The PDK used here is ASAP7 with modified .lib files: the timing, capacitance and power values were changed, while the .lef, .gds and wire RC files are unchanged. All results below are for the modified .lib, and differ from what the original PDK gives.

## src/rtl/calc_pkg.sv

```systemverilog
// calc_pkg: shared definitions for the calculation-core driver.
//   DATA_W           operand / result width
//   TIMER_W          width of the shared timeout counter
//   *_TIMEOUT_DEF    default timeout limits, in clock cycles
//   state_t          driver FSM state encoding
package calc_pkg;

  localparam int DATA_W           = 8;
  localparam int TIMER_W          = 10;
  localparam int ACK_TIMEOUT_DEF  = 4;
  localparam int DONE_TIMEOUT_DEF = 1023;

  typedef enum logic [2:0] {
    IDLE      = 3'd0,
    LAUNCH    = 3'd1,
    WAIT_ACK  = 3'd2,
    WAIT_DONE = 3'd3,
    RESP      = 3'd4
  } state_t;

endpackage

```

## src/rtl/cycle_timer.sv

```systemverilog
// cycle_timer: saturating cycle counter with a limit compare.
//   clk, reset  clock and asynchronous active-high reset
//   clear       synchronous clear to zero (wins over enable)
//   enable      count this cycle
//   limit       number of enabled cycles allowed
//   expired     high during the last allowed cycle (count == limit-1 or beyond)
module cycle_timer
  import calc_pkg::*;
(
  input  logic               clk,
  input  logic               reset,
  input  logic               clear,
  input  logic               enable,
  input  logic [TIMER_W-1:0] limit,
  output logic               expired
);

  localparam logic [TIMER_W-1:0] CNT_MAX  = '1;
  localparam logic [TIMER_W-1:0] CNT_ONE  = TIMER_W'(1);
  localparam logic [TIMER_W:0]   WIDE_ONE = (TIMER_W+1)'(1);

  logic [TIMER_W-1:0] count;

  // Flag the final permitted cycle so the owner leaves on that very edge,
  // which makes the time spent waiting equal to limit cycles exactly.
  assign expired = ({1'b0, count} + WIDE_ONE) >= {1'b0, limit};

  always_ff @(posedge clk or posedge reset) begin
    if (reset) begin
      count <= '0;
    end else if (clear) begin
      count <= '0;
    end else if (enable && (count != CNT_MAX)) begin
      count <= count + CNT_ONE;
    end
  end

endmodule

```

## src/rtl/calc_driver.sv

```systemverilog
// calc_driver: accepts operand pairs, launches the calculation core with a
// one-cycle Start pulse, waits for the Busy handshake (with timeouts) and
// returns the captured result through a valid/ready response port.
//   clk, reset              clock, asynchronous active-high reset
//   req_valid/ready/a/b     operand request handshake
//   Start, InA, InB         launch pulse and operands to the core
//   Busy, Out               core busy flag and result
//   rsp_valid/ready         response handshake
//   rsp_data, rsp_err       captured result, timeout flag
//   op_count                completed transactions (wraps)
module calc_driver
  import calc_pkg::*;
#(
  parameter int ACK_TIMEOUT  = ACK_TIMEOUT_DEF,
  parameter int DONE_TIMEOUT = DONE_TIMEOUT_DEF
) (
  input  logic              clk,
  input  logic              reset,
  input  logic              req_valid,
  output logic              req_ready,
  input  logic [DATA_W-1:0] req_a,
  input  logic [DATA_W-1:0] req_b,
  output logic              Start,
  output logic [DATA_W-1:0] InA,
  output logic [DATA_W-1:0] InB,
  input  logic              Busy,
  input  logic [DATA_W-1:0] Out,
  output logic              rsp_valid,
  input  logic              rsp_ready,
  output logic [DATA_W-1:0] rsp_data,
  output logic              rsp_err,
  output logic [7:0]        op_count
);

  localparam logic [TIMER_W-1:0] ACK_LIM  = TIMER_W'(ACK_TIMEOUT);
  localparam logic [TIMER_W-1:0] DONE_LIM = TIMER_W'(DONE_TIMEOUT);

  state_t             state;
  state_t             state_next;
  logic               accept;
  logic               cap_ok;
  logic               cap_err;
  logic               tmr_clear;
  logic               tmr_en;
  logic               tmr_expired;
  logic [TIMER_W-1:0] tmr_limit;

  assign req_ready = (state == IDLE) && !Busy;
  assign accept    = req_valid && req_ready;
  assign Start     = (state == LAUNCH);
  assign rsp_valid = (state == RESP);

  always_comb begin
    state_next = state;
    cap_ok     = 1'b0;
    cap_err    = 1'b0;
    unique case (state)
      IDLE:      if (accept) state_next = LAUNCH;
      LAUNCH:    state_next = WAIT_ACK;
      // A Busy seen on the last allowed cycle still counts as an ack.
      WAIT_ACK: begin
        if (Busy) begin
          state_next = WAIT_DONE;
        end else if (tmr_expired) begin
          state_next = RESP;
          cap_err    = 1'b1;
        end
      end
      // Completion wins over the timeout on the same cycle.
      WAIT_DONE: begin
        if (!Busy) begin
          state_next = RESP;
          cap_ok     = 1'b1;
        end else if (tmr_expired) begin
          state_next = RESP;
          cap_err    = 1'b1;
        end
      end
      RESP:      if (rsp_ready) state_next = IDLE;
      default:   state_next = IDLE;
    endcase
  end

  // One timer serves both waits; any state change restarts it.
  assign tmr_clear = (state_next != state);
  assign tmr_en    = (state == WAIT_ACK) || (state == WAIT_DONE);
  assign tmr_limit = (state == WAIT_ACK) ? ACK_LIM : DONE_LIM;

  cycle_timer u_timer (
    .clk     (clk),
    .reset   (reset),
    .clear   (tmr_clear),
    .enable  (tmr_en),
    .limit   (tmr_limit),
    .expired (tmr_expired)
  );

  always_ff @(posedge clk or posedge reset) begin
    if (reset) begin
      state    <= IDLE;
      InA      <= '0;
      InB      <= '0;
      rsp_data <= '0;
      rsp_err  <= 1'b0;
      op_count <= '0;
    end else begin
      state <= state_next;
      // Operands only load on acceptance, so they hold through the whole job.
      if (accept) begin
        InA <= req_a;
        InB <= req_b;
      end
      if (cap_ok) begin
        rsp_data <= Out;
        rsp_err  <= 1'b0;
      end else if (cap_err) begin
        rsp_data <= '0;
        rsp_err  <= 1'b1;
      end
      if ((state == RESP) && rsp_ready) begin
        op_count <= op_count + 8'd1;
      end
    end
  end

endmodule

```

## config.mk

```make
export PLATFORM = asap7
export DESIGN_NAME = calc_driver
export DESIGN_NICKNAME = d
export VERILOG_FILES = /design/src/rtl/calc_pkg.sv /design/src/rtl/cycle_timer.sv /design/src/rtl/calc_driver.sv
export SDC_FILE = /design/constraint.sdc
export NUM_CORES = 1
export LEC_CHECK = 0
export ABC_AREA = 1
export CORE_MARGIN = 1
export CORE_UTILIZATION = 40
export CORNER = TC
export CTS_CLUSTER_DIAMETER = 25
export DETAILED_ROUTE_END_ITERATION = 6
export DONT_BUFFER_PORTS = 1
export SETUP_SLACK_MARGIN = 50.0
export SLEW_MARGIN = 40
export SYNTH_ARGS = -nofsm -noshare
export SYNTH_HDL_FRONTEND = slang
export SYNTH_SLANG_ARGS = --single-unit
export TC_NLDM_LIB_FILES = /design/modified/asap7sc7p5t_AO_RVT_TT_nldm_211120.lib /design/modified/asap7sc7p5t_INVBUF_RVT_TT_nldm_220122.lib /design/modified/asap7sc7p5t_OA_RVT_TT_nldm_211120.lib /design/modified/asap7sc7p5t_SIMPLE_RVT_TT_nldm_211120.lib /design/modified/asap7sc7p5t_SEQ_RVT_TT_nldm_220123.lib
export TNS_END_PERCENT = 50
```

## constraint.sdc

```tcl
# times in ps, capacitances in fF
create_clock -name clk -period 800 [get_ports clk]
set_clock_uncertainty 10 [all_clocks]
set_input_delay 160 -clock clk [delete_from_list [all_inputs] [get_ports clk]]
set_output_delay 160 -clock clk [all_outputs]
set_load 2 [all_outputs]
```

## asap7_excerpts/config.mk

```make
# Some lines of asap7/config.mk
# A value set with ?= is a default, which the design's own settings replace.
export DONT_USE_CELLS          = *x1p*_ASAP7* *xp*_ASAP7*
export DONT_USE_CELLS          += SDF* ICG*
export MIN_ROUTING_LAYER       ?= M2
export MIN_CLK_ROUTING_LAYER   ?= M4
export MAX_ROUTING_LAYER       ?= M7
```

## asap7_excerpts/tech.lef

```lef
# Some lines of asap7/lef/asap7_tech_1x_201209.lef
LAYER M1
  TYPE ROUTING ;
  DIRECTION VERTICAL ;
  PITCH 0.036 ;
  WIDTH 0.018 ;
END M1
LAYER M2
  TYPE ROUTING ;
  DIRECTION HORIZONTAL ;
  WIDTH 0.018 ;
  PITCH 0.045 0.036 ;
END M2
LAYER M3
  TYPE ROUTING ;
  DIRECTION VERTICAL ;
  PITCH 0.036 ;
  WIDTH 0.018 ;
END M3
LAYER M4
  TYPE ROUTING ;
  DIRECTION HORIZONTAL ;
  PITCH 0.048 ;
  WIDTH 0.024 ;
END M4
LAYER M5
  TYPE ROUTING ;
  DIRECTION VERTICAL ;
  PITCH 0.048 ;
  WIDTH 0.024 ;
END M5
LAYER M6
  TYPE ROUTING ;
  DIRECTION HORIZONTAL ;
  PITCH 0.064 ;
  WIDTH 0.032 ;
END M6
LAYER M7
  TYPE ROUTING ;
  DIRECTION VERTICAL ;
  PITCH 0.064 ;
  WIDTH 0.032 ;
  TYPE ROUTING ;
  DIRECTION VERTICAL ;
END M7
# Some lines of asap7/lef/asap7sc7p5t_28_R_1x_220121a.lef
SITE asap7sc7p5t
  CLASS CORE ;
  SIZE 0.054 BY 0.270 ;
END asap7sc7p5t
```

## asap7_excerpts/setRC.tcl

```tcl
# Some lines of asap7/setRC.tcl
# kohm/um and fF/um, for estimates until the routed wires are extracted.
set_layer_rc -layer M2 -resistance 4.62311E-02 -capacitance 1.84542E-01
set_layer_rc -layer M3 -resistance 3.63251E-02 -capacitance 1.53955E-01
set_layer_rc -layer M4 -resistance 2.03083E-02 -capacitance 1.89434E-01
set_layer_rc -layer M5 -resistance 1.93005E-02 -capacitance 1.71593E-01
set_layer_rc -layer M6 -resistance 1.18619E-02 -capacitance 1.76146E-01
set_layer_rc -layer M7 -resistance 1.25311E-02 -capacitance 1.47030E-01
set_wire_rc -signal -resistance 3.23151E-02 -capacitance 1.73323E-01
set_wire_rc -clock -resistance 5.13971E-02 -capacitance 1.44549E-01
```

## asap7_excerpts/modified/cells.lib

```liberty
/* Modified .lib (not the original ASAP7 values) */
/* An excerpt, not the whole library; the values are the modified ones that the flow read. It holds,
   for a selection of cell families, the type with the most instances after synthesis of the first
   run. Some cells of the worst setup path after synthesis of the first run are included. Some of
   that path's arcs have their delay table, with only the index points near the path's slews and
   loads. Of an arc's conditions, only those that set its delay on the path are kept. The other
   tables are samples, cut to their first index points. Units and nominal conditions, the same in
   each file, are given once. Everything else is left out. */
/* /design/modified/asap7sc7p5t_AO_RVT_TT_nldm_211120.lib (modified) */
library (asap7sc7p5t_AO_RVT_TT_nldm_211120) {
  delay_model : table_lookup;
  capacitive_load_unit (1,ff);
  leakage_power_unit : "1pW";
  time_unit : "1ps";
  voltage_unit : "1V";
  nom_voltage : 0.7;
  lu_table_template (delay_template_7x7_x1) {
    variable_1 : input_net_transition;
    variable_2 : total_output_net_capacitance;
  }
  power_lut_template (power_template_7x7_x1) {
    variable_1 : input_transition_time;
    variable_2 : total_output_net_capacitance;
  }
  cell (AO21x1_ASAP7_75t_R) {
    area : 0.08748;
    leakage_power () {
      value : 82.5064;
    }
    pin (Y) {
      direction : output;
      function : "(A1 * A2) + (B)";
      max_capacitance : 46.08;
      timing () {
        related_pin : "A1";
        timing_sense : positive_unate;
        timing_type : combinational;
        cell_rise (delay_template_7x7_x1) {
          index_1 ("5, 10");
          index_2 ("0.72, 1.44");
          values ( \
            "27.2622, 32.613", \
            "29.0737, 34.4219" \
          );
        }
      }
      internal_power () {
        related_pin : "B";
        when : "(!A1 * !A2)";
        rise_power (power_template_7x7_x1) {
          index_1 ("5, 10");
          index_2 ("0.72, 1.44, 2.88");
          values ( \
            "0.0889434, 0.0925109, 0.0954316", \
            "0.0852826, 0.0886486, 0.0916766" \
          );
        }
      }
    }
    pin (A1) {
      direction : input;
      capacitance : 0.544905;
      rise_capacitance : 0.544905;
      fall_capacitance : 0.536529;
    }
    pin (A2) {
      direction : input;
      capacitance : 0.55862;
      rise_capacitance : 0.55862;
      fall_capacitance : 0.558218;
    }
    pin (B) {
      direction : input;
      capacitance : 0.559322;
      rise_capacitance : 0.55322;
      fall_capacitance : 0.559322;
    }
  }
}
/* /design/modified/asap7sc7p5t_INVBUF_RVT_TT_nldm_220122.lib (modified) */
library (asap7sc7p5t_INVBUF_RVT_TT_nldm_211120) {
  lu_table_template (delay_template_7x7_x1) {
    variable_1 : input_net_transition;
    variable_2 : total_output_net_capacitance;
  }
  power_lut_template (power_template_7x7_x1) {
    variable_1 : input_transition_time;
    variable_2 : total_output_net_capacitance;
  }
  cell (BUFx2_ASAP7_75t_R) {
    area : 0.0729;
    leakage_power () {
      value : 117.326;
    }
    pin (Y) {
      direction : output;
      function : "A";
      max_capacitance : 92.16;
      timing () {
        related_pin : "A";
        timing_sense : positive_unate;
        timing_type : combinational;
        cell_rise (delay_template_7x7_x1) {
          index_1 ("5, 10");
          index_2 ("1.44, 2.88, 5.76");
          values ( \
            "23.3092, 27.8728, 36.0964", \
            "25.756, 30.2237, 38.598" \
          );
        }
      }
    }
    pin (A) {
      direction : input;
      capacitance : 0.438109;
      rise_capacitance : 0.438109;
      fall_capacitance : 0.438069;
    }
  }
  cell (INVx1_ASAP7_75t_R) {
    area : 0.04374;
    leakage_power () {
      value : 35.2996;
    }
    pin (Y) {
      direction : output;
      function : "!A";
      max_capacitance : 46.08;
      timing () {
        related_pin : "A";
        timing_sense : negative_unate;
        timing_type : combinational;
        cell_fall (delay_template_7x7_x1) {
          index_1 ("5, 10, 20, 40");
          index_2 ("0.72, 1.44");
          values ( \
            "9.72839, 13.6019", \
            "12.4951, 16.4586", \
            "16.3719, 21.6664", \
            "21.4958, 28.8726" \
          );
        }
      }
      internal_power () {
        related_pin : "A";
        rise_power (power_template_7x7_x1) {
          index_1 ("5, 10");
          index_2 ("0.72, 1.44");
          values ( \
            "0.10334, 0.106043", \
            "0.0988014, 0.101352" \
          );
        }
      }
    }
    pin (A) {
      direction : input;
      capacitance : 0.489743;
      rise_capacitance : 0.489743;
      fall_capacitance : 0.489521;
    }
  }
}
/* /design/modified/asap7sc7p5t_OA_RVT_TT_nldm_211120.lib (modified) */
library (asap7sc7p5t_OA_RVT_TT_nldm_211120) {
  lu_table_template (delay_template_7x7_x1) {
    variable_1 : input_net_transition;
    variable_2 : total_output_net_capacitance;
  }
  cell (OAI21x1_ASAP7_75t_R) {
    area : 0.11664;
    leakage_power () {
      value : 168.102;
    }
    pin (Y) {
      direction : output;
      function : "(!A1 * !A2) + (!B)";
      max_capacitance : 46.08;
      timing () {
        related_pin : "A2";
        timing_sense : negative_unate;
        timing_type : combinational;
        cell_fall (delay_template_7x7_x1) {
          index_1 ("20, 40, 80, 160");
          index_2 ("0.72, 1.44, 2.88");
          values ( \
            "12.8982, 15.6578, 20.7088", \
            "16.312, 19.6456, 25.4916", \
            "20.7672, 25.2285, 32.5772", \
            "26.2962, 32.2495, 42.2761" \
          );
        }
      }
    }
    pin (A1) {
      direction : input;
      capacitance : 1.04566;
      rise_capacitance : 1.04566;
      fall_capacitance : 1.03123;
    }
    pin (A2) {
      direction : input;
      capacitance : 0.895347;
      rise_capacitance : 0.895347;
      fall_capacitance : 0.895277;
    }
    pin (B) {
      direction : input;
      capacitance : 1.17565;
      rise_capacitance : 1.17364;
      fall_capacitance : 1.17565;
    }
  }
}
/* /design/modified/asap7sc7p5t_SIMPLE_RVT_TT_nldm_211120.lib (modified) */
library (asap7sc7p5t_SIMPLE_RVT_TT_nldm_211120) {
  lu_table_template (delay_template_7x7_x1) {
    variable_1 : input_net_transition;
    variable_2 : total_output_net_capacitance;
  }
  cell (AND3x1_ASAP7_75t_R) {
    area : 0.08748;
    leakage_power () {
      value : 115.874;
    }
    pin (Y) {
      direction : output;
      function : "(A * B * C)";
      max_capacitance : 46.08;
      timing () {
        related_pin : "A";
        timing_sense : positive_unate;
        timing_type : combinational;
        cell_rise (delay_template_7x7_x1) {
          index_1 ("5, 10, 20");
          index_2 ("0.72, 1.44");
          values ( \
            "33.95, 39.8127", \
            "35.9585, 41.8945", \
            "40.4009, 46.1663" \
          );
        }
      }
    }
    pin (A) {
      direction : input;
      capacitance : 0.631038;
      rise_capacitance : 0.630339;
      fall_capacitance : 0.631038;
    }
    pin (B) {
      direction : input;
      capacitance : 0.591726;
      rise_capacitance : 0.591726;
      fall_capacitance : 0.578978;
    }
    pin (C) {
      direction : input;
      capacitance : 0.59095;
      rise_capacitance : 0.59095;
      fall_capacitance : 0.577026;
    }
  }
  cell (NAND3x1_ASAP7_75t_R) {
    area : 0.16038;
    leakage_power () {
      value : 93.5888;
    }
    pin (Y) {
      direction : output;
      function : "(!A) + (!B) + (!C)";
      max_capacitance : 46.08;
      timing () {
        related_pin : "B";
        timing_sense : negative_unate;
        timing_type : combinational;
        cell_rise (delay_template_7x7_x1) {
          index_1 ("5, 10, 20");
          index_2 ("0.72, 1.44");
          values ( \
            "16.3901, 20.3708", \
            "18.5564, 22.6003", \
            "23.3298, 27.394" \
          );
        }
      }
    }
    pin (A) {
      direction : input;
      capacitance : 0.957249;
      rise_capacitance : 0.956443;
      fall_capacitance : 0.957249;
    }
    pin (B) {
      direction : input;
      capacitance : 0.932644;
      rise_capacitance : 0.932644;
      fall_capacitance : 0.893306;
    }
    pin (C) {
      direction : input;
      capacitance : 0.89392;
      rise_capacitance : 0.89392;
      fall_capacitance : 0.850867;
    }
  }
  cell (NOR2x1_ASAP7_75t_R) {
    area : 0.08748;
    leakage_power () {
      value : 86.1659;
    }
    pin (Y) {
      direction : output;
      function : "(!A * !B)";
      max_capacitance : 46.08;
    }
    pin (A) {
      direction : input;
      capacitance : 0.86117;
      rise_capacitance : 0.828819;
      fall_capacitance : 0.86117;
    }
    pin (B) {
      direction : input;
      capacitance : 0.874775;
      rise_capacitance : 0.874775;
      fall_capacitance : 0.872651;
    }
  }
  cell (NOR2x2_ASAP7_75t_R) {
    area : 0.1458;
    pin (Y) {
      direction : output;
      function : "(!A * !B)";
      max_capacitance : 92.16;
      timing () {
        related_pin : "A";
        timing_sense : negative_unate;
        timing_type : combinational;
        cell_fall (delay_template_7x7_x1) {
          index_1 ("40, 80, 160");
          index_2 ("1.44, 2.88");
          values ( \
            "31.0512, 37.6857", \
            "41.7685, 50.3325", \
            "56.5625, 68.3316" \
          );
        }
      }
    }
    pin (A) {
      direction : input;
      capacitance : 1.66048;
      rise_capacitance : 1.60187;
      fall_capacitance : 1.66048;
    }
    pin (B) {
      direction : input;
      capacitance : 1.76371;
      rise_capacitance : 1.76371;
      fall_capacitance : 1.75743;
    }
  }
  cell (TIEHIx1_ASAP7_75t_R) {
    area : 0.04374;
    leakage_power () {
      value : 0.920675;
    }
    pin (H) {
      direction : output;
      function : "1";
    }
  }
  cell (XNOR2x2_ASAP7_75t_R) {
    area : 0.16038;
    pin (Y) {
      direction : output;
      function : "(A * B) + (!A * !B)";
      max_capacitance : 92.16;
      timing () {
        related_pin : "B";
        timing_sense : negative_unate;
        timing_type : combinational;
        when : "!A";
        cell_rise (delay_template_7x7_x1) {
          index_1 ("10, 20, 40");
          index_2 ("1.44, 2.88");
          values ( \
            "31.2243, 34.6687", \
            "34.3583, 37.8288", \
            "39.5525, 43.0198" \
          );
        }
      }
    }
    pin (A) {
      direction : input;
      capacitance : 1.01156;
      rise_capacitance : 1.00713;
      fall_capacitance : 1.01156;
    }
    pin (B) {
      direction : input;
      capacitance : 0.977962;
      rise_capacitance : 0.977962;
      fall_capacitance : 0.869201;
    }
  }
  cell (XOR2x2_ASAP7_75t_R) {
    area : 0.16038;
    leakage_power () {
      value : 208.187;
    }
    pin (Y) {
      direction : output;
      function : "(A * !B) + (!A * B)";
      max_capacitance : 92.16;
    }
    pin (A) {
      direction : input;
      capacitance : 0.95767;
      rise_capacitance : 0.872713;
      fall_capacitance : 0.95767;
    }
    pin (B) {
      direction : input;
      capacitance : 1.01091;
      rise_capacitance : 1.01091;
      fall_capacitance : 1.00291;
    }
  }
}
/* /design/modified/asap7sc7p5t_SEQ_RVT_TT_nldm_220123.lib (modified) */
library (asap7sc7p5t_SEQ_RVT_TT_nldm_220123) {
  lu_table_template (delay_template_7x7) {
    variable_1 : input_net_transition;
    variable_2 : total_output_net_capacitance;
  }
  power_lut_template (passive_power_template_7x1) {
    variable_1 : input_transition_time;
  }
  cell (DFFASRHQNx1_ASAP7_75t_R) {
    area : 0.37908;
    leakage_power () {
      value : 219.302;
    }
    pin (QN) {
      direction : output;
      function : "IQN";
      max_capacitance : 46.08;
      timing () {
        related_pin : "CLK";
        timing_sense : non_unate;
        timing_type : rising_edge;
        cell_rise (delay_template_7x7) {
          index_1 ("5, 10, 20");
          index_2 ("2.88, 5.76");
          values ( \
            "106.603, 129.738", \
            "109.438, 132.575", \
            "114.954, 138.083" \
          );
        }
      }
    }
    pin (CLK) {
      direction : input;
      capacitance : 0.476786;
      rise_capacitance : 0.476786;
      fall_capacitance : 0.474929;
      internal_power () {
        when : "(!D * !RESETN * !SETN * !QN)";
        rise_power (passive_power_template_7x1) {
          index_1 ("5, 10, 20");
          values ( \
            "0.293715, 0.290519, 0.285151" \
          );
        }
      }
    }
    pin (D) {
      direction : input;
      capacitance : 0.578529;
      rise_capacitance : 0.578529;
      fall_capacitance : 0.575518;
    }
    pin (RESETN) {
      direction : input;
      capacitance : 0.761984;
      rise_capacitance : 0.761984;
      fall_capacitance : 0.759444;
    }
    pin (SETN) {
      direction : input;
      capacitance : 1.11183;
      rise_capacitance : 1.10956;
      fall_capacitance : 1.11183;
    }
    ff (IQN,IQNN) {
      clear : "!SETN";
      clocked_on : "CLK";
      next_state : "!D";
      preset : "!RESETN";
    }
  }
}
```

Results with the modified .lib:
# Word level (Yosys, flattened, before mapping)
# Cells that the tools add are included.
dict set report word_totals {
  wordCells 45
  reg_bits 46
  input_bits 29
  out_inout_bits 36
}
dict set report op_classes {
  muxes 19
  addsub 3
  n_eq_ne 6
  n_lt_le_gt_ge 1
  n_reduce_logical 9
}
# op count
set ops {}
lappend ops {{$mux 10} 3}
lappend ops {{$mux 8} 2}
lappend ops {{$mux 3} 5}
lappend ops {{$pmux 3 s5} 1}
lappend ops {{$add 10x1->11 const B} 1}
lappend ops {{$ge 11x10->1} 1}
lappend ops {{$add 10x1->10 const B} 1}
lappend ops {{$ne 10x10->1 const B} 1}
lappend ops {{$add 8x1->8 const B} 1}
lappend ops {{$mux 1} 7}
lappend ops {{$eq 3x2->1 const B} 2}
lappend ops {{$logic_and 1x1->1} 4}
lappend ops {{$reduce_bool 2->1} 2}
lappend ops {{$eq 3x1->1 const B} 1}
lappend ops {{$eq 3x3->1 const B} 1}
lappend ops {{$logic_not 3->1} 1}
lappend ops {{$ne 3x3->1} 1}
lappend ops {{$pmux 1 s2} 1}
lappend ops {{$logic_not 1->1} 1}
lappend ops {{$logic_or 1x1->1} 1}

# Longest topological paths before layout
# Gate-level depths: netlist of the first run.
dict set report logic_depth {
  ltp_word 8
  depth_mapped 17
  ltp_nobuf 16
}

# Hierarchy
# Synthesis of the first run repeated with hierarchy kept, for this count alone.
dict set report unflattened {
  hier_cells 316
  area_unflattened_um2 42.821
}
# module n_inst seq_area_each_um2 cells_per_inst area_per_inst_um2
set modules_own_cells {}
lappend modules_own_cells {calc_driver 1 13.647 192 27.483}
lappend modules_own_cells {cycle_timer 1 3.791 124 15.338}

# Worst setup path before layout of the first run
# OpenSTA, ideal clock, no wires.
dict set report synth_timing {
  path_type {reg2reg}
  start {reg u_timer.count[3]}
  end {reg u_timer.count[0]}
  t_required_ps 746.3
  synth_period_minus_slack_ps 586.5
  t_arrival_ps 532.7
  slack_ps 213.5
  stages_incl_launch_ff 15
  path_buffers 0
  setup_time_ps 43.7
  path_cell_list {DFFASRHQNx1 NOR2x2 NAND2x2 NOR2x2 XNOR2x2 INVx1 NAND3x1 OAI21x1 NAND3x2 OAI21x1 NAND2x2 OAI21x1 NAND2x2 NAND3x1 INVx2}
}
dict set report synth_via {
  elab_chain_len 7
  elab_cells_between_ends 11
  classes_between {add/sub (1); order compare (1); eq/ne (2); mux (5); reduce/logical (2)}
}
# item line_no
set synth_rtl {}
lappend synth_rtl {{start: declaration} cycle_timer.sv:22} ;# logic [TIMER_W-1:0] count;
lappend synth_rtl {{start signal: assignment} cycle_timer.sv:34} ;# count <= count + CNT_ONE;
lappend synth_rtl {{$add 10x1->11} cycle_timer.sv:26} ;# assign expired = ({1'b0, count} + WIDE_ONE) >= {1'b0, limit};
lappend synth_rtl {{$ge 11x10->1} cycle_timer.sv:26}
lappend synth_rtl {{$mux 3} {calc_driver.sv:64, calc_driver.sv:74}}
lappend synth_rtl {{$mux 3, on equally long branches} {calc_driver.sv:71, calc_driver.sv:62}}
lappend synth_rtl {{$pmux 3 s5} calc_driver.sv:57} ;# unique case (state)
lappend synth_rtl {{$ne 3x3->1} calc_driver.sv:85} ;# assign tmr_clear = (state_next != state);
lappend synth_rtl {{$mux 10 or $reduce_bool 2->1 (tied branches)} -}
# Several ways; a longest one is shown, not always the timed one.
# A chain may end at the register's enable or synchronous reset.

# Worst setup path in the final report of the first run
dict set report layout_timing {
  start {reg u_timer.count[3]}
  end {reg u_timer.count[8]}
}
# Same word-level chain as after synthesis.

# Cells and area after synthesis of the first run, for the excerpt's cell types
# cell count total_area_um2
set synth_cells_by_type {}
lappend synth_cells_by_type {INVx1 59 2.581}
lappend synth_cells_by_type {DFFASRHQNx1 46 17.438}
lappend synth_cells_by_type {AO21x1 29 2.537}
lappend synth_cells_by_type {NOR2x1 23 2.012}
lappend synth_cells_by_type {AND3x1 19 1.662}
lappend synth_cells_by_type {NAND3x1 15 2.406}
lappend synth_cells_by_type {XOR2x2 14 2.245}
lappend synth_cells_by_type {OAI21x1 8 0.933}
lappend synth_cells_by_type {BUFx2 7 0.510}
lappend synth_cells_by_type {NOR2x2 4 0.583}
lappend synth_cells_by_type {XNOR2x2 1 0.160}
lappend synth_cells_by_type {TIEHIx1 1 0.044}
lappend synth_cells_by_type {{other types (13)} 55 5.876}
lappend synth_cells_by_type {{all cells} 281 38.987}

# Cell delays on the worst setup path before layout of the first run
# OpenSTA, ideal clock, no wires.
dict set report synth_launch {
  path_type {reg2reg}
  launch_clk_at_ps 0.0
}
# cell arc edge_in_out in_slew_ps fanout output_load_fF cell_delay_ps
set synth_arcs {}
lappend synth_arcs {DFFASRHQNx1 {CLK to QN} {rise to rise} 0.0 4 4.78 119.0}
lappend synth_arcs {NOR2x2 {B to Y} {rise to fall} 90.3 3 4.24 54.7}
lappend synth_arcs {NAND2x2 {B to Y} {fall to rise} 60.0 3 3.37 37.6}
lappend synth_arcs {NOR2x2 {A to Y} {rise to fall} 46.4 2 1.81 34.5}
lappend synth_arcs {XNOR2x2 {B to Y} {fall to rise} 34.2 3 1.99 39.4}
lappend synth_arcs {INVx1 {A to Y} {rise to fall} 16.6 1 0.89 16.2}
lappend synth_arcs {NAND3x1 {B to Y} {fall to rise} 17.0 1 0.90 22.9}
lappend synth_arcs {OAI21x1 {A2 to Y} {rise to fall} 30.0 1 1.68 18.6}
lappend synth_arcs {NAND3x2 {C to Y} {fall to rise} 29.3 3 3.35 36.4}
lappend synth_arcs {OAI21x1 {A2 to Y} {rise to fall} 41.2 2 2.47 24.0}
lappend synth_arcs {NAND2x2 {B to Y} {fall to rise} 31.5 3 2.83 26.7}
lappend synth_arcs {OAI21x1 {A2 to Y} {rise to fall} 29.3 1 1.51 17.8}
lappend synth_arcs {NAND2x2 {B to Y} {fall to rise} 31.5 10 9.56 46.2}
lappend synth_arcs {NAND3x1 {A to Y} {rise to fall} 67.4 1 0.94 21.8}
lappend synth_arcs {INVx2 {A to Y} {fall to rise} 31.2 1 0.58 17.0}
dict set report synth_capture {
  t_arrival_ps 532.7
  t_required_ps 746.3
  slack_ps 213.5
}

Results with the modified .lib:
==> results of run 1 <==
per-stage QoR:
stage	area (µm²)	power, W	instances	worst slack [ps]
floorplan	40.96	0.0002112	326	213.5
global placement	42.56	0.0002200	391	182.8
detailed placement	42.56	0.0002209	391	171.6
CTS	43.36	0.0002520	399	162.1
global route	44.00	0.0002618	401	142.5
finish	44.00	0.0002505	401	165.7
power groups by stage:
| stage | clock (W) | combinational [W] | sequential, W |
|---|---|---|---|
| after floorplan | 0 | 0.000103 | 0.000108 |
| after global placement | 0 | 0.000110 | 0.000110 |
| after detailed placement | 0 | 0.000111 | 0.000110 |
| after CTS | 0.0000333 | 0.000111 | 0.000108 |
| after global routing | 0.0000353 | 0.000118 | 0.000109 |
| final | 0.0000320 | 0.000111 | 0.000108 |
routing by layer:
metal / wire (µm) / global-route usage
M3: 277 / 0.1012
M4: 58 / 0.02006
M7: 0 / 0
M5: 36 / 0.02139
M2: 263 / 0.1331
M6: 0 / 0
flip-flops by register name (all words and copies together), names as in the netlist:
signal,cells
rsp_err,1
InA,8
state,3
u_timer.count,10
op_count,8
rsp_data,8
InB,8
cells in the mapped netlist:
cell type / instances
NAND2x1: 13
NOR2x2: 4
AOI21x1: 1
AND2x4: 1
AND3x1: 19
DFFASRHQNx1: 46
OAI21x1: 8
INVx1: 59
XOR2x2: 14
OAI22x1: 2
AND5x1: 1
NAND3x1: 15
NAND3x2: 2
BUFx3: 2
BUFx2: 7
INVx2: 13
AND2x2: 3
AO21x1: 29
AO22x1: 8
NAND2x2: 7
AO221x1: 1
NOR2x1: 23
TIEHIx1: 1
INVx3: 1
XNOR2x2: 1
area by class of cell:
type,count,area (µm²)
clock buffer,5,0.3645
clock inverter,3,0.4374
fill,497,51.53
inverter,73,3.426
multi-input combinational,152,17.41
sequential,46,17.44
tap,72,2.100
tie,46,2.012
timing repair buffer,4,0.8165
logic make-up (layout without fill, tap and decap cells):
family          Yosys count  count (layout)  share of synthesized area
simple gates             88              88                     0.2547
other cells               1              46                   0.001122
flops                    46              46                     0.4473
compound gates           49              49                     0.1301
buf+inv                  82              85                     0.1051
xor+xnor                 15              15                    0.06171
critical path, delay by kind of cell (launching register included):
family | cells | cell delay (ps)
buffers and inverters | 2 | 36
xor gates and xnor gates | 1 | 40
and+or+nand+nor | 8 | 304
AOI/OAI and AO/OA | 3 | 62
DFF | 1 | 149
final timing paths:
| path | from | slack, ps | depth (start not counted) | endpoint |
|---|---|---|---|---|
| max in group asynchronous | reset | 655 | 3 | InB[2]$_DFFE_PP0P_ |
| hold / removal | reset | 43 | 2 | rsp_data[3]$_DFFE_PP0P_ |
| setup / recovery | u_timer.count[3]$_DFFE_PP0P_ | 166 | 14 | u_timer.count[8]$_DFFE_PP0P_ |
| setup reg to reg | u_timer.count[3]$_DFFE_PP0P_ | 166 | 14 | u_timer.count[8]$_DFFE_PP0P_ |
| hold reg to reg | rsp_err$_DFFE_PP0P_ | 90 | 1 | rsp_err$_DFFE_PP0P_ |
| min in group clk | Out[5] | 64 | 1 | rsp_data[5]$_DFFE_PP0P_ |
==> run_results.csv, run 1 <==
group,metric,value,unit
route,dr.pass1.iters,3,
pwr,cellLeakagePower,23.41,nW
clock_tree,cts_hold_buffers,0,
synthesis,ys_ff_latch,46,
synthesis,ys_warn_count,1,
timing,relSlewSlack,0.4668,
min_path,hold_class,"in -> async",
worst_setup_path,path_class,"reg -> reg",
synthesis,avgSynthCellArea,0.1387,µm²
clock_tree,clockBufferDepth,2,
grt,grt.total_usage,0.05573,
clock_tree,numCtsBuffers,5,
synthesis,syn_inst,281,
timing,timing.final.hold_violations,0,
status,status,"completed",
timing,worstMarginPinSlew,170.6,ps
worst_setup_path,cp_max_fo,10,
clock_tree,clk_latency,78,ps
floorplan,boundaryPins,65,
synthesis,syn-cell-area,38.99,µm²
timing,tns,0,ps
placement,gp_congestion,0.5038,
worst_setup_path,slowest_delay,149,ps
route,drc,0,
synthesis,synthDistinctLibCells,25,
route,ant_nets,0,
synthesis,ys_top_cells_by_area,"DFFASRHQNx1 45%, INVx1 6.6%, AO21x1 6.5%",
clock_tree,cts_max_level,2,
final_layout,area_growth,12.86,%
clock_tree,cts_resized,0,
route,wirelength,637,µm
pwr,power_frac_seq,0.429,
run,cap_violations,0,
floorplan,core,95.53,µm²
floorplan,die_h,11.87,µm
worst_setup_path,cp-end-kind,"flip-flop",
timing,finalCritPeriodShare,0.7929,
clock_tree,clkSinkCount,46,
grt,gr-total-overflow,0,
floorplan,start_util,0.4081,
synthesis,synth_top_cell_by_area,"DFFASRHQNx1",
placement,io_buffers,0,
route,dr.first_iter.drc_count,30,
synthesis,synth_top_area_frac,0.4473,
worst_setup_path,critPathLaunchType,"flip-flop",
floorplan,rows,36,
pwr,p_sw,0.0001059,W
timing,setup_viol,0,
final_layout,diodes,0,
pwr,switching_share,0.4228,
pwr,power.internal,0.0001446,W
final_layout,drive_above_1_share,0.1763,
final_layout,final_cell_mix,"59 x INVx1, 46 x DFFASRHQNx1, 46 x TIEHIx1, 29 x AO21x1, 23 x NOR2x1",
route,wl_per_cell,1.589,µm
clock_tree,clkTransAtPathRegs,62,ps
route,viasPerCell,5.820,
timing,rsz0062_at_grt,"no",
worst_setup_path,slowest_stage,"DFFASRHQNx1",
pwr,clkPwrFrac,0.128,
synthesis,ys_seq_area_frac,0.4473,
timing,finalCriticalPeriod,634.3,ps
grt,grt_pass1_vias,2145,
timing,slew_viol_final,0,
placement,dp.final_hpwl,481.3,µm
grt,grt_pass1_wl,1.010,mm
worst_setup_path,cp.arrival,673,ps
floorplan,fp.dieW,11.87,µm
timing,fmax,1577,MHz
pwr,worst_ir_drop_vdd,1920,µV
grt,grt_max_degree,47,
route,vias,2334,
worst_setup_path,path_cells,"NOR2x2 -> NAND2x2 -> NOR2x2 -> XNOR2x2 -> INVx1 -> NAND3x1 -> OAI21x1 -> NAND3x2 -> OAI21x1 -> NAND2x2 -> OAI21x1 -> NAND2x2 -> NAND3x1 -> INVx2",
floorplan,dieArea,140.9,µm²
clock_tree,cts_tree,"done",
final_layout,fin_util,0.4606,
pwr,powerDensity,5693,nW/µm²
clock_tree,post-cts-setup-buffers,0,
pwr,power.share.combinational,0.443,
clock_tree,clock-root-buffer,"BUFx2",
timing,hold_ws,43.39,ps
worst_setup_path,cp_data_required_time,838,ps
final_layout,final_nets,357,
final_layout,final_common_cell,"INVx1",
(Power assumes the default switching activity.)
==> inputs of run 2 (changes only) <==
--- a/config.mk
+++ b/config.mk
@@ -5,7 +5,7 @@
 export SDC_FILE = /design/constraint.sdc
 export NUM_CORES = 1
 export LEC_CHECK = 0
-export ABC_AREA = 1
+export ABC_AREA = 0
 export CORE_MARGIN = 1
 export CORE_UTILIZATION = 40
 export CORNER = TC
==> constraint.sdc (replaced) <==
# times in ps, capacitances in fF
create_clock -name clk -period 540 [get_ports clk]
set_clock_uncertainty 10 [all_clocks]
set_input_delay 108 -clock clk [delete_from_list [all_inputs] [get_ports clk]]
set_output_delay 108 -clock clk [all_outputs]
set_load 2 [all_outputs]
Results with the modified .lib:
==> run_results.csv, run 2 <==
group,metric,value,unit
synthesis,avgSynthCellArea,0.1442,µm²
grt,grtUsagem2,0.1521,
pwr,power_frac_seq,0.416,
route,route.m3.wl,324,µm
floorplan,die_h,11.30,µm
route,wirelength,710,µm
route,dr.pass1.iters,3,
final_layout,final_cell_mix,"46 x DFFASRHQNx1, 46 x TIEHIx1, 44 x INVx1, 29 x BUFx3, 23 x BUFx2",
timing,worstMarginPinSlew,123.3,ps
final_layout,ff_latch_area,17.44,µm²
pwr,cellLeakagePower,25.69,nW
floorplan,start_util,0.4081,
grt,top_usage_layer,"M2",
synthesis,synth.most_common_cell,"DFFASRHQNx1",
floorplan,fp.dieW,11.30,µm
grt,grt_pass1_vias,2261,
worst_setup_path,ff2ff_path_depth,6,
worst_setup_path,critPathLaunchType,"flip-flop",
synthesis,yosys_most_used_dff,"DFFASRHQNx1",
synthesis,syn_inst,240,
route,dr.first_iter.drc_count,56,
clock_tree,clkSinkCount,46,
pwr,switching_share,0.3623,
route,m4_length,85,µm
final_layout,area_growth,21.83,%
grt,grt.total_usage,0.06628,
timing,finalCritPeriodShare,0.9934,
placement,postPlaceCellArea,39.28,µm²
final_layout,regMostFlops,"u_timer.count",
final_layout,final_nets,350,
synthesis,ys_seq_area_frac,0.5040,
final_layout,diodes,0,
pwr,power.internal,0.0002670,W
clock_tree,cts_max_level,2,
pwr,worst_ir_drop_vdd,2428,µV
route,vias,2489,
clock_tree,clkTransAtPathRegs,61,ps
synthesis,syn-cell-area,34.60,µm²
timing,finalCriticalPeriod,536.4,ps
floorplan,boundaryPins,65,
synthesis,synth_top_area_frac,0.5040,
run,cap_violations,0,
clock_tree,clk_latency,79,ps
synthesis,synth_top_cell_by_area,"DFFASRHQNx1",
grt,grt_use_m3,0.1280,
timing,tns,0,ps
synthesis,ys_async_sr_fraction,1.000,
worst_setup_path,path_class,"reg -> reg",
grt,grt_max_degree,19,
clock_tree,cts_tree,"done",
pwr,p_sw,0.0001517,W
synthesis,ys_top_cells_by_area,"DFFASRHQNx1 50%, OA21x2 5.6%, AO21x1 5.6%",
route,wl_m2,261,µm
grt,grt_pass1_wl,1.084,mm
final_layout,largest_reg_flops,10,
grt,gr-total-overflow,0,
final_layout,multi_input_area,13.84,µm²
worst_setup_path,cp-startpoint,"u_timer.count[3]$_DFFE_PP0P_",
synthesis,synthDistinctLibCells,27,
clock_tree,clock-root-buffer,"BUFx2",
synthesis,ys_warn_count,1,
worst_setup_path,reg2reg_from,"u_timer.count[3]$_DFFE_PP0P_",
timing,fmax,1864,MHz
clock_tree,numCtsBuffers,5,
final_layout,fillers,452,
worst_setup_path,cp_data_required_time,607,ps
min_path,hold_class,"in -> reg",
placement,gp_congestion,0.5214,
floorplan,rows,34,
min_path,hold_start,"req_valid",
timing,slew_viol_final,0,
final_layout,drive_above_1_share,0.3602,
grt,m4_usage,0.02745,
pwr,power.share.combinational,0.470,
worst_setup_path,cp-end-kind,"flip-flop",
route,ant_nets,0,
timing,rsz0062_at_grt,"yes",
floorplan,dieArea,127.7,µm²
clock_tree,clockBufferDepth,2,
pwr,powerDensity,9935,nW/µm²
timing,relSlewSlack,0.6147,
min_path,holdPathStages,1,
placement,io_buffers,0,
synthesis,synthTopCellsByCount,"46 x DFFASRHQNx1, 44 x INVx1, 22 x AO21x1, 21 x BUFx2, 19 x OA21x2",
final_layout,fin_area,42.15,µm²
timing,setup_viol,0,
floorplan,core,84.77,µm²
worst_setup_path,cp_max_fo,5,
status,status,"completed",
route,wl_per_cell,1.821,µm
route,viasPerCell,6.382,
pwr,clkPwrFrac,0.114,
synthesis,ys_ff_latch,46,
route,drc,0,
worst_setup_path,cp.arrival,603,ps
placement,dp.final_hpwl,498.9,µm
timing,timing.final.hold_violations,0,
==> run 2: changes by cell type after synthesis, moves of 8 or more <==
cell,before,now
AND3x1,19,4
AO22x1,8,0
AO32x1,0,9
BUFx2,7,21
INVx1,59,44
INVx2,13,0
NAND3x1,15,0
NOR2x1,23,7
OA211x2,0,13
OA21x2,0,19
OR3x1,0,9
OR4x1,0,9
XNOR2x2,1,10
XOR2x2,14,3
==> run 2: power groups by stage <==
| stage | combinational, W | sequential [W] | clock [W] |
|---|---|---|---|
| after floorplan | 0.000169 | 0.000177 | 0 |
| after global placement | 0.000187 | 0.000179 | 0 |
| after detailed placement | 0.000189 | 0.000179 | 0 |
| after CTS | 0.000193 | 0.000175 | 0.0000488 |
| after global routing | 0.000207 | 0.000177 | 0.0000509 |
| final | 0.000197 | 0.000174 | 0.0000478 |
==> run 2: kinds of logic (layout without fill, tap and decap cells) <==
kind of cell | after synthesis | after routing | share of synthesized area
compound gates | 66 | 67 | 0.1997
buf+inv | 66 | 101 | 0.1041
simple gates | 47 | 48 | 0.1268
flops | 46 | 46 | 0.5040
xor+xnor | 13 | 13 | 0.06026
fa+ha+maj | 1 | 1 | 0.003793
other cells | 1 | 46 | 0.001264
==> run 2: per-stage QoR <==
stage	worst slack, ps	cells	hold WS [ps]	util	power [W]
6_report	3.587	390	11.73	0.4972	0.0004188
5_1_grt	-8.324	390	9.021	0.4972	0.0004342
4_1_cts	2.204	381	0.2688	0.4876	0.0004166
3_5_place_dp	-13.27	357	76.03	0.4634	0.0003674
3_3_place_gp	-6.571	355	93.84	0.4599	0.0003656
2_1_floorplan	-17.34	285	89.01	-	0.0003464
==> run 2: layout make-up <==
type	instances	area share
Sequential cell	46	0.4137
Multi-Input combinational cell	129	0.3283
Clock buffer	5	0.008648
Tap cell	68	0.04704
Inverter	44	0.04600
Timing Repair Buffer	49	0.09824
Clock inverter	3	0.01038
Tie cell	46	0.04773
==> run 2: final timing paths <==
| path | end | slack, ps |
|---|---|---|
| min in group asynchronous | state[0]$_DFF_PP0_ | 24 |
| min reg2reg | rsp_err$_DFFE_PP0P_ | 92 |
| max in group asynchronous | rsp_data[2]$_DFFE_PP0P_ | 422 |
| min | state[0]$_DFF_PP0_ | 12 |
| max | rsp_data[6]$_DFFE_PP0P_ | 4 |
| max reg2reg | rsp_data[6]$_DFFE_PP0P_ | 4 |
==> run 2: critical path, cell delays in order (launching register included) <==
cell and delay, ps:
DFFASRHQNx1 125, OR4x2 90, OR4x1 80, OA211x2 53
AND3x2 34, OR3x2 76, AO32x1 64
==> run 2: per-layer routing <==
metal	vias up	share of wire
M2	1358	0.37
M1	920	-
M3	167	0.46
M4	44	0.12
M6	0	0
M5	0	0.055
M7	-	0
==> run 2: repair_timing <==
action                                  in CTS  in global routing
hold buffers                                11                  7
setup buffers                                4                  1
pin swaps                                   12                 20
resized for setup                            1                  4
hold endpoints to repair                    14                  7
cloned                                       1                  1
endpoints found under the setup margin      21                 22
==> inputs of run 3 (changes only) <==
--- a/config.mk
+++ b/config.mk
@@ -12,6 +12,7 @@
 export CTS_CLUSTER_DIAMETER = 25
 export DETAILED_ROUTE_END_ITERATION = 6
 export DONT_BUFFER_PORTS = 1
+export REMOVE_ABC_BUFFERS = 1
 export SETUP_SLACK_MARGIN = 50.0
 export SLEW_MARGIN = 40
 export SYNTH_ARGS = -nofsm -noshare
Results with the modified .lib:
==> run_results.csv, run 3 (synthesis results as in run 2) <==
group,metric,value,unit
final_layout,largest_reg_flops,10,
min_path,hold_class,"in -> reg",
worst_setup_path,path_class,"reg -> reg",
worst_setup_path,cp.arrival,564,ps
final_layout,multi_input_area,13.59,µm²
timing,finalCritPeriodShare,0.9762,
min_path,holdPathStages,1,
route,drc,0,
pwr,cellLeakagePower,25.98,nW
grt,grt_max_degree,30,
floorplan,boundaryPins,65,
grt,gr-total-overflow,0,
floorplan,start_util,0.4081,
clock_tree,clock-root-buffer,"BUFx2",
status,status,"completed",
route,ant_nets,0,
clock_tree,clkSinkCount,46,
floorplan,rows,34,
clock_tree,clockBufferDepth,2,
timing,timing.final.hold_violations,0,
worst_setup_path,cp-end-kind,"flip-flop",
pwr,worst_ir_drop_vdd,2568,µV
pwr,powerDensity,9972,nW/µm²
grt,grt_pass1_wl,1.079,mm
placement,dp_slack,14.69,ps
final_layout,area_growth,21.87,%
floorplan,core,84.77,µm²
final_layout,final_nets,352,
placement,io_buffers,0,
final_layout,regMostFlops,"u_timer.count",
timing,final.setup.worst_slack,12.84,ps
final_layout,ff_latch_area,17.44,µm²
floorplan,die_h,11.30,µm
timing,worstMarginPinSlew,141.5,ps
timing,finalCriticalPeriod,527.2,ps
clock_tree,clk_latency,76,ps
timing,fmax,1897,MHz
placement,dp.final_hpwl,486.2,µm
grt,grt.total_usage,0.06633,
route,wl_per_cell,1.760,µm
final_layout,diodes,0,
route,viasPerCell,6.357,
clock_tree,clkTransAtPathRegs,58,ps
run,cap_violations,0,
worst_setup_path,r2r_slack,13,ps
worst_setup_path,cp_data_required_time,577,ps
timing,rsz0062_at_grt,"yes",
final_layout,final_cell_mix,"46 x DFFASRHQNx1, 46 x TIEHIx1, 43 x INVx1, 36 x BUFx3",
timing,relSlewSlack,0.5578,
route,vias,2492,
route,dr.pass1.iters,3,
grt,grt_pass1_vias,2256,
placement,gp_congestion,0.5397,
clock_tree,cts_tree,"done",
floorplan,fp.dieW,11.30,µm
worst_setup_path,cp_max_fo,5,
route,wirelength,690,µm
final_layout,drive_above_1_share,0.3642,
clock_tree,numCtsBuffers,5,
timing,slew_viol_final,0,
clock_tree,cts_max_level,2,
floorplan,dieArea,127.7,µm²
worst_setup_path,ff2ff_path_depth,8,
worst_setup_path,critPathLaunchType,"flip-flop",
final_layout,fillers,455,
timing,setup_viol,0,
final_layout,fin_util,0.4974,
route,dr.first_iter.drc_count,73,
==> run 3: where the power goes <==
group / switching (W) / internal [W]
logic: 0.000102 / 0.0000973
clock network: 0.0000324 / 0.0000137
registers: 0.0000146 / 0.000160
total: 0.000149 / 0.000272
==> run 3: per-layer routing <==
metal | global-route usage | wire length, µm | vias to the layer above | share of wire
M1 | - | - | 918 | -
M2 | 0.1539 | 249 | 1388 | 0.36
M3 | 0.1253 | 315 | 148 | 0.46
M4 | 0.02551 | 83 | 38 | 0.12
M5 | 0.02279 | 41 | 0 | 0.059
M6 | 0 | 0 | 0 | 0
M7 | 0 | 0 | - | 0
==> run 3: timing repair <==
item                                   CTS  global route
pin swaps                               20            13
setup buffers                            9             4
hold buffers                            12             5
gates resized for setup                  3             0
cloned                                   1             0
setup endpoints to repair               22            22
endpoints found under the hold margin   39             5
==> run 3: critical path: stages (launching register included) <==
cell and delay, ps:
DFFASRHQNx1 118, BUFx3 41, OR2x2 41, OR5x1 82, AO21x1 47, AND4x1 39, OR3x1 57, BUFx3 38
AOI22x1 26
==> run 3: layout make-up <==
| class | count | area share |
|---|---|---|
| Tap cell | 68 | 0.04703 |
| Inverter | 44 | 0.04633 |
| Timing Repair Buffer | 53 | 0.1041 |
| Clock buffer | 5 | 0.008645 |
| Tie cell | 46 | 0.04772 |
| Sequential cell | 46 | 0.4136 |
| Multi-Input combinational cell | 127 | 0.3223 |
| Clock inverter | 3 | 0.01037 |
==> run 3: final timing paths <==
path / from / to
hold / removal: req_valid / state[0]$_DFF_PP0_
setup reg to reg: u_timer.count[2]$_DFFE_PP0P_ / rsp_err$_DFFE_PP0P_
max in group asynchronous: reset / rsp_data[3]$_DFFE_PP0P_
setup / recovery: u_timer.count[2]$_DFFE_PP0P_ / rsp_err$_DFFE_PP0P_
hold reg to reg: rsp_err$_DFFE_PP0P_ / rsp_err$_DFFE_PP0P_
min in group asynchronous: reset / InA[5]$_DFFE_PP0P_
==> run 3: stage by stage <==
| step | hold WS (ps) | std cells | TNS (ps) | instance area [µm²] | total power (W) |
|---|---|---|---|---|---|
| floorplan | 88.74 | 263 | -852.6 | 34.89 | 0.0003342 |
| global placement | 98.61 | 353 | 0 | 38.81 | 0.0003665 |
| detailed placement | 95.00 | 353 | 0 | 38.83 | 0.0003681 |
| CTS | 0.06486 | 383 | 0 | 41.45 | 0.0004206 |
| global route | 8.251 | 392 | 0 | 42.17 | 0.0004389 |
| finish | 15.31 | 392 | 0 | 42.17 | 0.0004205 |
